File: src/rtl/mccpu_ctrl.sv
// Multicycle MIPS-subset control unit: IF/ID/EXE/MEM/WB sequencer with a memory wait-timeout.
// Strobes decode combinationally from the state and the inputs; they are forced to 0 while rst is high.
module mccpu_ctrl #(
    parameter int CNT_W    = 4,
    parameter int WAIT_MAX = 15
) (
    input  logic       clk,
    input  logic       rst,
    input  logic [5:0] Op,
    input  logic [5:0] Funct,
    input  logic       Zero,
    input  logic       mem_ready,
    output logic       PCWrite,
    output logic       IRWrite,
    output logic       MemRead,
    output logic       MemWrite,
    output logic       RegWrite,
    output logic       EXTOp,
    output logic [3:0] ALUOp,
    output logic [1:0] NPCOp,
    output logic       ALUSrcA,
    output logic       ALUSrcB,
    output logic [1:0] GPRSel,
    output logic [1:0] WDSel,
    output logic [2:0] state,
    output logic       illegal,
    output logic       mem_err
);

    typedef enum logic [2:0] {
        S_IF  = 3'd0,
        S_ID  = 3'd1,
        S_EXE = 3'd2,
        S_MEM = 3'd3,
        S_WB  = 3'd4
    } state_t;

    localparam logic [3:0] ALU_NOP   = 4'b0000;
    localparam logic [3:0] ALU_ADD   = 4'b0001;
    localparam logic [3:0] ALU_SUB   = 4'b0010;
    localparam logic [3:0] ALU_AND   = 4'b0011;
    localparam logic [3:0] ALU_OR    = 4'b0100;
    localparam logic [3:0] ALU_SLT   = 4'b0101;
    localparam logic [3:0] ALU_SLTU  = 4'b0110;
    localparam logic [3:0] ALU_NOR   = 4'b0111;
    localparam logic [3:0] ALU_SLL   = 4'b1000;
    localparam logic [3:0] ALU_SRL   = 4'b1001;
    localparam logic [3:0] ALU_SRA   = 4'b1010;
    localparam logic [3:0] ALU_SLLV  = 4'b1011;
    localparam logic [3:0] ALU_SRLV  = 4'b1100;
    localparam logic [3:0] ALU_SLL16 = 4'b1101;

    localparam logic [1:0] NPC_PLUS4 = 2'b00;
    localparam logic [1:0] NPC_BR    = 2'b01;
    localparam logic [1:0] NPC_J     = 2'b10;
    localparam logic [1:0] NPC_JR    = 2'b11;

    localparam logic [CNT_W-1:0] WAIT_LIM = CNT_W'(WAIT_MAX);
    localparam logic [CNT_W-1:0] CNT_SAT  = '1;
    localparam bit               TO_EN    = (WAIT_MAX != 0);

    state_t           cur;
    state_t           nxt;
    logic [CNT_W-1:0] cnt;

    logic       dec_legal;
    logic       is_alu_r;
    logic       is_alu_i;
    logic       is_lw;
    logic       is_sw;
    logic       is_beq;
    logic       is_bne;
    logic       is_j;
    logic       is_jal;
    logic       is_jr;
    logic       is_jalr;
    logic       use_shamt;
    logic       ext_imm;
    logic [3:0] alu_op;

    logic in_access;
    logic timeout;
    logic waiting;

    assign state = cur;

    always_comb begin
        dec_legal = 1'b0;
        is_alu_r  = 1'b0;
        is_alu_i  = 1'b0;
        is_lw     = 1'b0;
        is_sw     = 1'b0;
        is_beq    = 1'b0;
        is_bne    = 1'b0;
        is_j      = 1'b0;
        is_jal    = 1'b0;
        is_jr     = 1'b0;
        is_jalr   = 1'b0;
        use_shamt = 1'b0;
        ext_imm   = 1'b0;
        alu_op    = ALU_NOP;
        case (Op)
            6'b000000: begin
                dec_legal = 1'b1;
                is_alu_r  = 1'b1;
                case (Funct)
                    6'b100000, 6'b100001: alu_op = ALU_ADD;
                    6'b100010, 6'b100011: alu_op = ALU_SUB;
                    6'b100100: alu_op = ALU_AND;
                    6'b100101: alu_op = ALU_OR;
                    6'b100111: alu_op = ALU_NOR;
                    6'b101010: alu_op = ALU_SLT;
                    6'b101011: alu_op = ALU_SLTU;
                    6'b000000: begin alu_op = ALU_SLL; use_shamt = 1'b1; end
                    6'b000010: begin alu_op = ALU_SRL; use_shamt = 1'b1; end
                    6'b000011: begin alu_op = ALU_SRA; use_shamt = 1'b1; end
                    6'b000100: alu_op = ALU_SLLV;
                    6'b000110: alu_op = ALU_SRLV;
                    6'b001000: begin is_alu_r = 1'b0; is_jr = 1'b1; end
                    6'b001001: begin is_alu_r = 1'b0; is_jalr = 1'b1; end
                    default: begin dec_legal = 1'b0; is_alu_r = 1'b0; end
                endcase
            end
            6'b001000: begin dec_legal = 1'b1; is_alu_i = 1'b1; alu_op = ALU_ADD;   ext_imm = 1'b1; end
            6'b001101: begin dec_legal = 1'b1; is_alu_i = 1'b1; alu_op = ALU_OR;    end
            6'b001010: begin dec_legal = 1'b1; is_alu_i = 1'b1; alu_op = ALU_SLT;   ext_imm = 1'b1; end
            6'b001111: begin dec_legal = 1'b1; is_alu_i = 1'b1; alu_op = ALU_SLL16; end
            6'b100011: begin dec_legal = 1'b1; is_lw  = 1'b1; end
            6'b101011: begin dec_legal = 1'b1; is_sw  = 1'b1; end
            6'b000100: begin dec_legal = 1'b1; is_beq = 1'b1; end
            6'b000101: begin dec_legal = 1'b1; is_bne = 1'b1; end
            6'b000010: begin dec_legal = 1'b1; is_j   = 1'b1; end
            6'b000011: begin dec_legal = 1'b1; is_jal = 1'b1; end
            default:   dec_legal = 1'b0;
        endcase
    end

    // mem_ready takes priority over an expiring wait budget in the same cycle.
    assign in_access = (cur == S_IF) || (cur == S_MEM);
    assign timeout   = TO_EN && in_access && !mem_ready && (cnt == WAIT_LIM);
    assign waiting   = in_access && !mem_ready && !timeout;

    always_comb begin
        nxt      = S_IF;
        PCWrite  = 1'b0;
        IRWrite  = 1'b0;
        MemRead  = 1'b0;
        MemWrite = 1'b0;
        RegWrite = 1'b0;
        EXTOp    = 1'b0;
        ALUOp    = ALU_NOP;
        NPCOp    = NPC_PLUS4;
        ALUSrcA  = 1'b0;
        ALUSrcB  = 1'b0;
        GPRSel   = 2'b00;
        WDSel    = 2'b00;
        illegal  = 1'b0;
        mem_err  = 1'b0;
        if (!rst) begin
            case (cur)
                S_IF: begin
                    MemRead = 1'b1;
                    if (mem_ready) begin
                        IRWrite = 1'b1;
                        PCWrite = 1'b1;
                        nxt     = S_ID;
                    end else if (timeout) begin
                        mem_err = 1'b1;
                    end
                end
                S_ID: begin
                    if (dec_legal) nxt = S_EXE;
                    else           illegal = 1'b1;
                end
                S_EXE: begin
                    if (is_alu_r || is_alu_i) begin
                        ALUOp   = alu_op;
                        ALUSrcA = use_shamt;
                        ALUSrcB = is_alu_i;
                        EXTOp   = ext_imm;
                        nxt     = S_WB;
                    end else if (is_lw || is_sw) begin
                        ALUOp   = ALU_ADD;
                        ALUSrcB = 1'b1;
                        EXTOp   = 1'b1;
                        nxt     = S_MEM;
                    end else if (is_beq || is_bne) begin
                        ALUOp = ALU_SUB;
                        if ((is_beq && Zero) || (is_bne && !Zero)) begin
                            PCWrite = 1'b1;
                            NPCOp   = NPC_BR;
                        end
                    end else if (is_j || is_jal || is_jr || is_jalr) begin
                        PCWrite = 1'b1;
                        NPCOp   = (is_jr || is_jalr) ? NPC_JR : NPC_J;
                        if (is_jal || is_jalr) begin
                            RegWrite = 1'b1;
                            GPRSel   = 2'b10;
                            WDSel    = 2'b10;
                        end
                    end
                end
                S_MEM: begin
                    MemRead  = is_lw;
                    MemWrite = is_sw;
                    if (mem_ready)    nxt = is_lw ? S_WB : S_IF;
                    else if (timeout) mem_err = 1'b1;
                    else if (is_lw || is_sw) nxt = S_MEM;
                end
                S_WB: begin
                    RegWrite = 1'b1;
                    if (is_lw) begin
                        GPRSel = 2'b01;
                        WDSel  = 2'b01;
                    end else if (is_alu_i) begin
                        GPRSel = 2'b01;
                    end
                end
                default: nxt = S_IF;
            endcase
        end
    end

    always_ff @(posedge clk) begin
        if (rst) begin
            cur <= S_IF;
            cnt <= '0;
        end else begin
            cur <= nxt;
            if (waiting) cnt <= (cnt == CNT_SAT) ? cnt : cnt + 1'b1;
            else         cnt <= '0;
        end
    end

endmodule

File: config.mk
export PLATFORM = ihp-sg13g2
export DESIGN_NAME = mccpu_ctrl
export DESIGN_NICKNAME = d
export VERILOG_FILES = /design/src/rtl/mccpu_ctrl.sv
export SDC_FILE = /design/constraint.sdc
export NUM_CORES = 1
export LEC_CHECK = 0
export BUFFER_PORTS_ARGS = -buffer_cell sg13g2_buf_1
export CAP_MARGIN = 15
export CORE_MARGIN = 18
export CORE_UTILIZATION = 40
export DETAILED_ROUTE_END_ITERATION = 12
export PLACE_DENSITY = 0.64
export SYNTH_ARGS = -nofsm -noshare
export SYNTH_HDL_FRONTEND = slang
export SYNTH_SLANG_ARGS = --single-unit
File: constraint.sdc
create_clock -name clk -period 2.1 [get_ports clk]
set_input_delay 0.21 -clock clk [delete_from_list [all_inputs] [get_ports clk]]
set_output_delay 0.21 -clock clk [all_outputs]
set_load 0.01 [all_outputs]
File: ihp-sg13g2_excerpts/config.mk
# From ihp-sg13g2/config.mk (excerpt)
# The design's config.mk overrides what is set with ?=.
export DONT_USE_CELLS += \
sg13g2_lgcp_1 \
sg13g2_sighold \
sg13g2_slgcp_1 \
sg13g2_dfrbp_2
export MIN_ROUTING_LAYER    ?= Metal2
export MAX_ROUTING_LAYER    ?= Metal5
File: ihp-sg13g2_excerpts/tech.lef
# From ihp-sg13g2/lef/sg13g2_tech.lef (excerpt)
LAYER Metal1
  TYPE ROUTING ;
  DIRECTION HORIZONTAL ;
  PITCH 0.42 ;
  WIDTH 0.16 ;
END Metal1
LAYER Metal2
  TYPE ROUTING ;
  DIRECTION VERTICAL ;
  PITCH 0.48 ;
  WIDTH 0.20 ;
END Metal2
LAYER Metal3
  TYPE ROUTING ;
  DIRECTION HORIZONTAL ;
  PITCH 0.42 ;
  WIDTH 0.20 ;
END Metal3
LAYER Metal4
  TYPE ROUTING ;
  DIRECTION VERTICAL ;
  PITCH 0.48 ;
  WIDTH 0.20 ;
END Metal4
LAYER Metal5
  TYPE ROUTING ;
  DIRECTION HORIZONTAL ;
  PITCH 0.42 ;
  WIDTH 0.20 ;
END Metal5
# From ihp-sg13g2/lef/sg13g2_stdcell.lef (excerpt)
SITE CoreSite
  CLASS CORE ;
  SIZE 0.48 BY 3.78 ;
END CoreSite
File: ihp-sg13g2_excerpts/setRC.tcl
# From ihp-sg13g2/setRC.tcl (excerpt)
# Resistance in kohm and capacitance in pF, per um of wire. Final timing uses extracted values instead.
set_layer_rc -layer Metal2 -resistance 2.53519E-03 -capacitance 1.69121E-04
set_layer_rc -layer Metal3 -resistance 1.54329E-03 -capacitance 1.82832E-04
set_layer_rc -layer Metal4 -resistance 6.31424E-04 -capacitance 1.66454E-04
set_layer_rc -layer Metal5 -resistance 6.84051E-04 -capacitance 8.57431E-05
set_wire_rc -signal -resistance 2.07259E-03 -capacitance 1.73072E-04
set_wire_rc -clock -resistance 2.48603E-03 -capacitance 1.44812E-04
File: ihp-sg13g2_excerpts/cells.lib
/* Parts of the Liberty data used for synthesis and timing (excerpt, values as in the source). It
   holds, for a selection of cell families, the type with the most total area after synthesis of run
   1. Some cells of the worst setup path after layout of run 1 are included. Some of that path's
   arcs have their delay table, with only the index points near the path's slews and loads. Where
   several tables fit an arc's edges, the slowest sets its delay; tables that set no delay on this
   path are left out. The other tables are samples, cut to their first index points. Everything else
   is left out. */
/* ihp-sg13g2/lib/sg13g2_stdcell_typ_1p20V_25C.lib */
library (sg13g2_stdcell_typ_1p20V_25C) {
  delay_model : table_lookup;
  capacitive_load_unit (1,pf);
  leakage_power_unit : "1pW";
  time_unit : "1ns";
  voltage_unit : "1V";
  nom_temperature : 25;
  nom_voltage : 1.2;
  operating_conditions (sg13g2_stdcell_typ_1p20V_25C) {
    process : 1;
    temperature : 25;
    voltage : 1.2;
  }
  power_lut_template (POWER_7x7ds1) {
    variable_1 : input_transition_time;
    variable_2 : total_output_net_capacitance;
  }
  lu_table_template (TIMING_DELAY_7x7ds1) {
    variable_1 : input_net_transition;
    variable_2 : total_output_net_capacitance;
  }
  power_lut_template (passive_POWER_7x1ds1) {
    variable_1 : input_transition_time;
  }
  cell (sg13g2_a21o_1) {
    area : 12.7008;
    pin (X) {
      direction : "output";
      function : "((A1*A2)+B1)";
      timing () {
        related_pin : "A1";
        timing_sense : positive_unate;
        timing_type : combinational;
        when : "!B1";
        cell_rise (TIMING_DELAY_7x7ds1) {
          index_1 ("0.0186, 0.0966");
          index_2 ("0.001, 0.0234, 0.039");
          values ( \
            "0.0807687, 0.15146, 0.195473", \
            "0.116643, 0.187459, 0.231451" \
          );
        }
      }
    }
    pin (A1) {
      direction : "input";
      capacitance : 0.00271758;
    }
    pin (A2) {
      direction : "input";
      capacitance : 0.00280734;
    }
    pin (B1) {
      direction : "input";
      capacitance : 0.00263163;
    }
  }
  cell (sg13g2_a21oi_1) {
    area : 9.072;
    cell_leakage_power : 114.477;
    pin (Y) {
      direction : "output";
      function : "!((A1*A2)+B1)";
    }
    pin (A1) {
      direction : "input";
      capacitance : 0.00301392;
    }
    pin (A2) {
      direction : "input";
      capacitance : 0.00304949;
    }
    pin (B1) {
      direction : "input";
      capacitance : 0.00287829;
    }
  }
  cell (sg13g2_buf_1) {
    area : 7.2576;
    pin (X) {
      direction : "output";
      function : "A";
      timing () {
        related_pin : "A";
        timing_sense : positive_unate;
        timing_type : combinational;
        cell_fall (TIMING_DELAY_7x7ds1) {
          index_1 ("0.0186, 0.0966");
          index_2 ("0.001, 0.0234, 0.039, 0.0648");
          values ( \
            "0.0526983, 0.107891, 0.142774, 0.200168", \
            "0.0854813, 0.142136, 0.177085, 0.234525" \
          );
        }
      }
    }
    pin (A) {
      direction : "input";
      capacitance : 0.00226339;
    }
  }
  cell (sg13g2_dfrbpq_1) {
    area : 48.9888;
    cell_leakage_power : 510.516;
    pin (Q) {
      direction : "output";
      function : "IQ";
      timing () {
        related_pin : "CLK";
        timing_sense : non_unate;
        timing_type : rising_edge;
        cell_rise (TIMING_DELAY_7x7ds1) {
          index_1 ("0.0186, 0.0966");
          index_2 ("0.0234, 0.039, 0.0648");
          values ( \
            "0.221556, 0.264872, 0.336742", \
            "0.259702, 0.303134, 0.374646" \
          );
        }
      }
    }
    pin (CLK) {
      direction : "input";
      capacitance : 0.00276968;
      internal_power () {
        rise_power (passive_POWER_7x1ds1) {
          index_1 ("0.0186, 0.0966");
          values ( \
            "0.0110468, 0.0106605" \
          );
        }
      }
    }
    pin (D) {
      direction : "input";
      capacitance : 0.00141962;
    }
    pin (RESET_B) {
      direction : "input";
      capacitance : 0.00508666;
    }
    ff (IQ,IQN) {
      clear : "RESET_B'";
      clocked_on : "CLK";
      next_state : "D";
    }
  }
  cell (sg13g2_nand2_1) {
    area : 7.2576;
    cell_leakage_power : 81.2456;
    pin (Y) {
      direction : "output";
      function : "!(A*B)";
    }
    pin (A) {
      direction : "input";
      capacitance : 0.00288593;
    }
    pin (B) {
      direction : "input";
      capacitance : 0.00297812;
    }
  }
  cell (sg13g2_nand2_2) {
    area : 10.8864;
    pin (Y) {
      direction : "output";
      function : "!(A*B)";
      timing () {
        related_pin : "B";
        timing_sense : negative_unate;
        timing_type : combinational;
        cell_fall (TIMING_DELAY_7x7ds1) {
          index_1 ("0.0966, 0.174");
          index_2 ("0.001, 0.0468, 0.078");
          values ( \
            "0.0573555, 0.170153, 0.237361", \
            "0.0707263, 0.201703, 0.271956" \
          );
        }
      }
    }
    pin (A) {
      direction : "input";
      capacitance : 0.00559162;
    }
    pin (B) {
      direction : "input";
      capacitance : 0.00571313;
    }
  }
  cell (sg13g2_nor2_1) {
    area : 7.2576;
    cell_leakage_power : 82.9235;
    pin (Y) {
      direction : "output";
      function : "!(A+B)";
      internal_power () {
        related_pin : "B";
        rise_power (POWER_7x7ds1) {
          index_1 ("0.0186, 0.0966");
          index_2 ("0.001, 0.0234");
          values ( \
            "0.00214703, 0.00254861", \
            "0.00206685, 0.00230515" \
          );
        }
      }
    }
    pin (A) {
      direction : "input";
      capacitance : 0.00304068;
    }
    pin (B) {
      direction : "input";
      capacitance : 0.00291906;
    }
  }
  cell (sg13g2_o21ai_1) {
    area : 9.072;
    cell_leakage_power : 126.64;
    pin (Y) {
      direction : "output";
      function : "!((A1+A2)*B1)";
    }
    pin (A1) {
      direction : "input";
      capacitance : 0.00337155;
    }
    pin (A2) {
      direction : "input";
      capacitance : 0.0033406;
    }
    pin (B1) {
      direction : "input";
      capacitance : 0.00320963;
    }
  }
  cell (sg13g2_or3_1) {
    area : 12.7008;
    pin (X) {
      direction : "output";
      function : "(A+B+C)";
      timing () {
        related_pin : "B";
        timing_sense : positive_unate;
        timing_type : combinational;
        cell_fall (TIMING_DELAY_7x7ds1) {
          index_1 ("0.0186, 0.0966, 0.174");
          index_2 ("0.001, 0.0234");
          values ( \
            "0.128107, 0.203094", \
            "0.156272, 0.231527", \
            "0.177169, 0.254006" \
          );
        }
      }
    }
    pin (A) {
      direction : "input";
      capacitance : 0.00259423;
    }
    pin (B) {
      direction : "input";
      capacitance : 0.00252763;
    }
    pin (C) {
      direction : "input";
      capacitance : 0.00240308;
    }
  }
}
## After elaboration in Yosys (flattened, before gate mapping)

Index checks and enable logic that the tools add are counted.
Widths: inputs -> output; s select.

- Bits in registers: 7
- Input port bits: 16
- Output and inout port bits: 23
- Logic and storage cells: 156

- Add/sub/neg operators: 1
- Equal/unequal tests: 30
- Muxes and demuxes: 91
- Bitwise gates (word level): 1
- Reductions and logical operators: 31

Operators by type and width:

| kind | count |
|---|---|
| $eq 6x6->1 const B | 11 |
| $mux 1 | 58 |
| $pmux 4 s12 | 1 |
| $eq 6x4->1 const B | 6 |
| $mux 2 | 17 |
| $eq 6x2->1 const B | 4 |
| $eq 6x3->1 const B | 4 |
| $pmux 4 s5 | 1 |
| $reduce_or 16->1 | 1 |
| $reduce_or 14->1 | 1 |
| $logic_not 6->1 | 2 |
| $mux 3 | 4 |
| $mux 4 | 3 |
| $pmux 3 s4 | 1 |
| $logic_or 1x1->1 | 10 |
| $reduce_or 10->1 | 1 |
| $reduce_or 2->1 | 5 |
| $pmux 1 s2 | 4 |
| $pmux 2 s2 | 2 |
| $eq 3x2->1 const B | 2 |
| $logic_and 1x1->1 | 5 |
| $add 4x1->4 const B | 1 |
| $eq 4x4->1 const B | 1 |
| $reduce_or 4->1 | 1 |
| 6 further kinds | 8 |

## Logic depth before layout (Yosys ltp)

Gate-level depths: netlist of run 1.

- Depth after elaboration: 11
- Depth in mapped cells: 7

## Least setup slack after synthesis of run 1

Ideal clock, no wire load.

- Kind: input-to-output
- Start point: in Op[3]
- End point: out WDSel[1]
- Data arrival time: 945 ps
- Slack: 945 ps
- Stages on the path: 7
- Path buffers: 2
- Cell sequence: buf_8 -> nor4_2 -> nand2_2 -> nor2_1 -> a22oi_1 -> nor2_1 -> buf_1

- Word-level cells in the longest chain between the ends: 11

RTL lines:

| element | RTL line | source |
|---|---|---|
| start: declaration | 9 | `input logic [5:0] Op,` |
| $eq 6x2->1 | 102 | `case (Op)` |
| $mux 1 | 102 |  |
| $logic_or 1x1->1 (3 in series) | 193 | `end else if (is_j \|\| is_jal \|\| is_jr \|\| is_jalr) begin` |
| $mux 2 | 193 |  |
| $mux 2 | 187 | `end else if (is_beq \|\| is_bne) begin` |
| $mux 2 | 182 | `end else if (is_lw \|\| is_sw) begin` |
| $mux 2 (*) | 176 | `if (is_alu_r \|\| is_alu_i) begin` |
| $pmux 2 s2 (*) | 160 | `case (cur)` |
| $mux 2 (*) | 159 | `if (!rst) begin` |
| end: declaration | 24 | `output logic [1:0] WDSel,` |

Every way passes the cells marked *; elsewhere a longest branch is shown, timed or not.

## Final worst setup path of run 1

- Start point: reg cur[1] (netlist: state[1])
- End point: out ALUOp[3]

- Word-level cells in the longest chain between the ends: 3

RTL lines:

| element | RTL line | source |
|---|---|---|
| start: declaration | 62 | `state_t cur;` |
| start signal: assignment | 229 | `cur <= nxt;` |
| $eq 3x2->1 | 160 |  |
| $mux 4 | 160 |  |
| $mux 4 | 159 |  |
| end: declaration | 19 | `output logic [3:0] ALUOp,` |

No other way between the ends.

## Cells and area after synthesis of run 1, for the excerpt's cell types

Cells by type:

| cell type | count | total area (um2) |
|---|---|---|
| dfrbpq_1 | 7 | 342.9 |
| nor2_1 | 25 | 181.4 |
| a21oi_1 | 12 | 108.9 |
| o21ai_1 | 12 | 108.9 |
| nand2_1 | 10 | 72.6 |
| or3_1 | 4 | 50.8 |
| a21o_1 | 3 | 38.1 |
| nand2_2 | 2 | 21.8 |
| buf_1 | 2 | 14.5 |
| types not in the excerpt (28) | 69 | 747.5 |
| total | 146 | 1687.3 |

## Cell delays on the worst setup path of the routed design of run 1

Extracted parasitics: loads include the wires, and delays are computed at the effective capacitance, not at the whole load.

- Kind: reg-to-output
- Clock arrival at the launching flip-flop: 0.1508 ns

Arcs:

| cell type | pins | transitions | input wire delay (ns) | slew at the input (ns) | fanout | output load (pF) | cell delay (ns) |
|---|---|---|---|---|---|---|---|
| dfrbpq_1 | CLK -> Q | rise -> rise | 0.0000 | 0.0496 | 6 | 0.0256 | 0.2427 |
| nor2b_2 | B_N -> Y | rise -> rise | 0.0002 | 0.1099 | 4 | 0.0206 | 0.1787 |
| nand2_2 | B -> Y | rise -> fall | 0.0002 | 0.1112 | 4 | 0.0168 | 0.0998 |
| buf_1 | A -> X | fall -> fall | 0.0001 | 0.0782 | 7 | 0.0286 | 0.1453 |
| or3_1 | B -> X | fall -> fall | 0.0004 | 0.0947 | 3 | 0.0150 | 0.2027 |
| nor3_2 | C -> Y | fall -> rise | 0.0001 | 0.0709 | 2 | 0.0064 | 0.0868 |
| a21o_1 | A1 -> X | rise -> rise | 0.0000 | 0.0822 | 1 | 0.0033 | 0.1173 |
| buf_1 | A -> X | rise -> rise | 0.0000 | 0.0310 | 1 | 0.0126 | 0.0891 |

- Data arrival time: 1.3144 ns
- Required time: 1.8900 ns
- Slack: 0.5756 ns

==> impl_metrics.toml, run 1 <==
[finish]
drive_above_1_share_pct = 6.154
final_cell_mix = "buf_1 (44), nor2_1 (25), o21ai_1 (12), a21oi_1 (12), nand2_1 (10)"
final_common_cell = "buf_1"
final_area_sq_um = 2021
nets = 212
syn_to_final_growth_pct = 19.78
n_antenna_cell = 0
final_core_util_pct = 51.96

[power]
ir_drop_uv = 354.7
pwr-share-comb_pct = 21.5
power_switching_uw = 75.63
clkPwrFrac_pct = 19.4
p_sw_share_pct = 24.05
power_uw = 314.4
power_density_nw_per_um2 = 155.6
leakage_uw = 0.1209
seqPwrFrac_pct = 59.1
p_int_uw = 238.7

[floorplanning]
start_util_pct = 43.38
taps = 0
design.die.area_sq_um = 10190
die_x_um = 101.0
core_sq_um = 3890
num_io_pins = 39
num_rows = 16
die_y_um = 101.0

[drt]
finalWirelength_um = 4052
drt_pre_antenna_iters = 4
drtIter0Drc = 64
vias = 1128
vias_per_cell = 5.785
ant_nets = 0
drc = 0
drt-wirelength-per-cell_um = 20.78

[cts]
cts_resized = 0
postCtsSetupBuffers = 0
clockBufferDepth = 2
cts_root_buf = "buf_2"
cts-htree-levels = 1
clock_sinks = 7
cts_buffers = 3
cts_tree = "done"
clkTransAtPathRegs_ps = 50
hold_buffers = 0
worstSkewPairLatency_ps = 150

[min_path]
hp-class = "input pin to register"
hold_path_depth = 3
holdCritStartpoint = "mem_ready"
hold_end = "state[0]$_SDFF_PP0_"

[place]
io_buffers = 38
gp_congestion = 0.5462
placed_area_sq_um = 1989
dpl.hpwl_um = 3445
preCtsSetupSlack_ps = 656.9

[sta]
rsz0062_at_grt = "false"
setup_viol = 0
finalMaxSlewViolations = 0
finalSetupTns_ps = 0
tightest_slew_ps = 236.2
finalHoldViolCount = 0
setup_ws_ps = 575.6
clock_skew_ps = 4.788
slew_headroom_pct = 90.58
min_period_ps = 1524
drv_fanout = 0
final_min_period_over_clock_period_pct = 72.59
max_freq_mhz = 656.0

[outcome]
status = "finished, final reports clean"

[critical_path]
critPathBufInv = 2
critPathArrivalTime_ps = 1310
end_kind = "output pin"
regToRegStartpoint = "state[1]$_SDFF_PP0_"
crit_required_ps = 1890
r2r-end = "state[2]$_SDFF_PP0_"
cp_slowest_stage_delay_ps = 240
critPathKind = "register to output pin"
slowest_stage = "dfrbpq_1"
path_common_cell = "buf_1"
critPathMaxFanout = 7
crit_family = "simple AND/OR/NAND/NOR gates"
reg2reg_slack_ps = 1190
reg2reg_depth = 5
path_cells = "nor2b_2 -> nand2_2 -> buf_1 -> or3_1 -> nor3_2 -> a21o_1 -> buf_1"
start_kind = "register"

[grt]
grt.metal3_usage_pct = 8.532
grt.total_usage_pct = 5.706
metal4_usage_pct = 0.2336
grt_pass1_vias = 1149
grt_pass1_wl_um = 6890
grt_util_metal2_pct = 14.95
antenna_found_initial = 0
grt-ovfl-total = 0
grt_max_degree = 9
grt.busiest_layer = "Metal2"

[job]
max-cap-violations = 0

[synthesis]
postSynthAreaPerCell_sq_um = 11.56
yosysSeqAreaShare_pct = 20.32
synth_top_cell_area_share_pct = 20.32
synth_cell_type_count = 37
synth-main-ff-cell = "dfrbpq_1"
ys_ff_latch = 7
synth_warnings = 1
yosys-top-cells-area = "dfrbpq_1 (20%), nor2_1 (11%), a21oi_1 (6.5%)"
syn_area_sq_um = 1687
syn_inst = 146
yosys.area.top_type = "dfrbpq_1"
-- sequential cells by signal (all words and copies together) (netlist names) --
signal  cells
cnt         4
state       3
-- synthesized netlist by cell type, types with 2 or more instances --
| library cell | number |
|---|---|
| o21ai_1 | 12 |
| nand2_1 | 10 |
| and2_1 | 5 |
| dfrbpq_1 | 7 |
| or4_1 | 2 |
| nand3b_1 | 5 |
| inv_1 | 6 |
| nor3_1 | 7 |
| buf_1 | 2 |
| nor2b_1 | 2 |
| a22oi_1 | 2 |
| nand2b_1 | 7 |
| or2_1 | 6 |
| nor2_1 | 25 |
| a21o_1 | 3 |
| nand3_1 | 5 |
| nor4_1 | 2 |
| a21oi_1 | 12 |
| and4_1 | 2 |
| or3_1 | 4 |
| nand2_2 | 2 |
| xor2_1 | 3 |
-- worst max-delay path by stage --
| stage | start | endpoint | slack [ps] | cells after the start |
|---|---|---|---|---|
| global route | state[1]$_SDFF_PP0_ | ALUOp[3] | 430 | 7 |
| floorplan | Op[3] | WDSel[1] | 950 | 7 |
| global placement | Funct[0] | illegal | 700 | 8 |
| detailed placement | Funct[0] | illegal | 660 | 8 |
| finish | state[1]$_SDFF_PP0_ | ALUOp[3] | 580 | 7 |
| CTS | state[1]$_SDFF_PP0_ | ALUOp[3] | 570 | 7 |
-- area by class of cell --
| cell class | count | area [sq um] |
|---|---|---|
| timing repair buffer | 44 | 319.3 |
| sequential | 7 | 342.9 |
| inverter | 6 | 32.66 |
| tie | 7 | 50.80 |
| multi-input combinational | 127 | 1243 |
| clock buffer | 3 | 27.22 |
| clock inverter | 1 | 5.443 |
| fill | 248 | 1869 |
-- power groups by stage --
stage	clock [uW]	sequential, uW	combinational [uW]
floorplan	0	188	43.8
global placement	0	188	64.9
detailed placement	0	188	66.6
CTS	62.5	186	66.8
global route	68.0	186	75.4
finish	61.0	186	67.5
-- tightest hold or removal path, cell delays in order --
cell and delay [ps]:
buf_1 80, nand2_1 60, a21oi_1 60
-- kinds of logic (layout without fill, tap and decap cells) --
| kind of cell | count (synthesis) | in the layout | share of synthesized area, % |
|---|---|---|---|
| simple gates | 91 | 91 | 50.97 |
| compound gates | 31 | 31 | 18.17 |
| buf+inv | 11 | 54 | 5.592 |
| flops | 7 | 7 | 20.32 |
| xor+xnor | 4 | 4 | 3.441 |
| other cells | 1 | 7 | 0.4301 |
| mux | 1 | 1 | 1.075 |
-- through the flow --
stage	hold slack, ps	instances
floorplan	282.6	152
global placement	299.3	191
CTS	284.5	195
detailed placement	306.4	191
global route	306.3	195
finish	291.5	195
-- routing by layer --
layer | wire length, um | up-vias
Metal4 | 155 | 0
Metal1 | - | 603
Metal3 | 1811 | 35
Metal2 | 2085 | 490
Metal5 | 0 | -
Note: power is estimated with default switching activity, not from simulation.
==> inputs of run 2 (changes only) <==
Clock period 2.1 ns to 1.5 ns, I/O delays scaled along.
==> impl_metrics.toml, run 2 (synthesis results as in run 1) <==
[outcome]
status = "finished, final reports clean"

[floorplanning]
start_util_pct = 43.38
num_rows = 16
design.die.area_sq_um = 10190
core_sq_um = 3890
num_io_pins = 39
die_x_um = 101.0
taps = 0
die_y_um = 101.0

[finish]
final_cell_mix = "buf_1 (44), nor2_1 (25), o21ai_1 (12), a21oi_1 (12), nand2_1 (10)"
nets = 212
drive_above_1_share_pct = 6.667
n_antenna_cell = 0
syn_to_final_growth_pct = 20.22
largest_reg_flops = 4
final_common_cell = "buf_1"
largest-register = "cnt"
instances_no_fill = 195

[place]
gp_congestion = 0.5412
dpl.hpwl_um = 3542
io_buffers = 38
dp_cells = 191

[grt]
grt_pass1_wl_um = 6861
grt_pass1_vias = 1158
grt.total_usage_pct = 5.806
antenna_found_initial = 0
grt_util_metal2_pct = 14.67
grt.busiest_layer = "Metal2"
grt-ovfl-total = 0
grt.metal3_usage_pct = 8.981
grt_max_degree = 9
metal4_usage_pct = 0.3738

[cts]
clkTransAtPathRegs_ps = 50
postCtsSetupBuffers = 0
cts_tree = "done"
cts_root_buf = "buf_2"
clock_sinks = 7
hold_buffers = 0
clockBufferDepth = 2
worstSkewPairLatency_ps = 150
cts_resized = 0
cts-htree-levels = 1
cts_buffers = 3

[drt]
drt_pre_antenna_iters = 4
metal2Wirelength_um = 2181
vias_per_cell = 5.728
vias = 1117
wl_metal3_um = 1903
dr_wl_metal4_um = 93
drtIter0Drc = 56
ant_nets = 0
drc = 0
finalWirelength_um = 4178
drt-wirelength-per-cell_um = 21.43

[critical_path]
critPathMaxFanout = 6
critPathKind = "register to output pin"
reg2reg_slack_ps = 570
crit_required_ps = 1350
start_kind = "register"
end_kind = "output pin"
critPathArrivalTime_ps = 1170

[sta]
rsz0062_at_grt = "false"
tightest_slew_ps = 224.2
finalMaxSlewViolations = 0
min_period_ps = 1321
slew_headroom_pct = 91.06
drv_fanout = 0
final_min_period_over_clock_period_pct = 88.10
finalHoldViolCount = 0
hold_ws_ps = 220.6
finalSetupTns_ps = 0
setup_viol = 0
clock_skew_ps = 6.734
max_freq_mhz = 756.7

[power]
ir_drop_uv = 729.4
power_density_nw_per_um2 = 217.6
leakage_uw = 0.1158

[job]
max-cap-violations = 0

[min_path]
hp-class = "input pin to register"
[run 2: cell types whose count changed in the layout (fill, tap and decap cells not counted)]
cell / before / now
nor3_2: 1 / 2
nor3_1: 7 / 6
[run 2: critical path: stages (launching register included)]
cell      delay (ps)
dfrbpq_1         240
nor2b_2          170
nand2_2          110
or3_1            200
nor3_2            90
a21o_1           120
buf_1             90
[run 2: metrics by stage]
stage / setup slack (ps) / util, % / power, uW / area, sq um
after floorplan: 434.3 / - / 324.5 / 1731
after global placement: 249.3 / 51.12 / 354.7 / 1989
after detailed placement: 219.1 / 51.12 / 357.3 / 1989
after CTS: 104.1 / 51.96 / 444.1 / 2021
after global routing: 23.25 / 52.15 / 465.4 / 2029
final: 178.5 / 52.15 / 441.4 / 2029
[run 2: report_power, final]
| part | internal, uW | switching, uW |
|---|---|---|
| Clock | 41.5 | 43.9 |
| Sequential | 256 | 3.98 |
| Combinational | 36.3 | 59.2 |
[run 2: routing by layer]
metal	share of wire (%)	vias up
Metal3	46	14
Metal5	0	-
Metal2	52	502
Metal1	-	601
Metal4	2.2	0
[run 2: path summary, 6_finish.rpt]
path                  startpoint                  end  depth (start not counted)
max reg2reg  state[1]$_SDFF_PP0_  state[2]$_SDFF_PP0_                          5
min reg2reg  cnt[0]$_SDFFE_PP0N_  cnt[0]$_SDFFE_PP0N_                          1
min                    mem_ready  state[0]$_SDFF_PP0_                          3
max          state[1]$_SDFF_PP0_             ALUOp[3]                          6
[run 2: cell type report]
| class | instances | area (sq um) |
|---|---|---|
| clock buffers | 3 | 27.22 |
| clock inverters | 1 | 5.443 |
| fillers | 271 | 1862 |
| inverters | 6 | 32.66 |
| multi-input cells | 127 | 1250 |
| flip-flops and latches | 7 | 342.9 |
| tie cells | 7 | 50.80 |
| repair buffers | 44 | 319.3 |
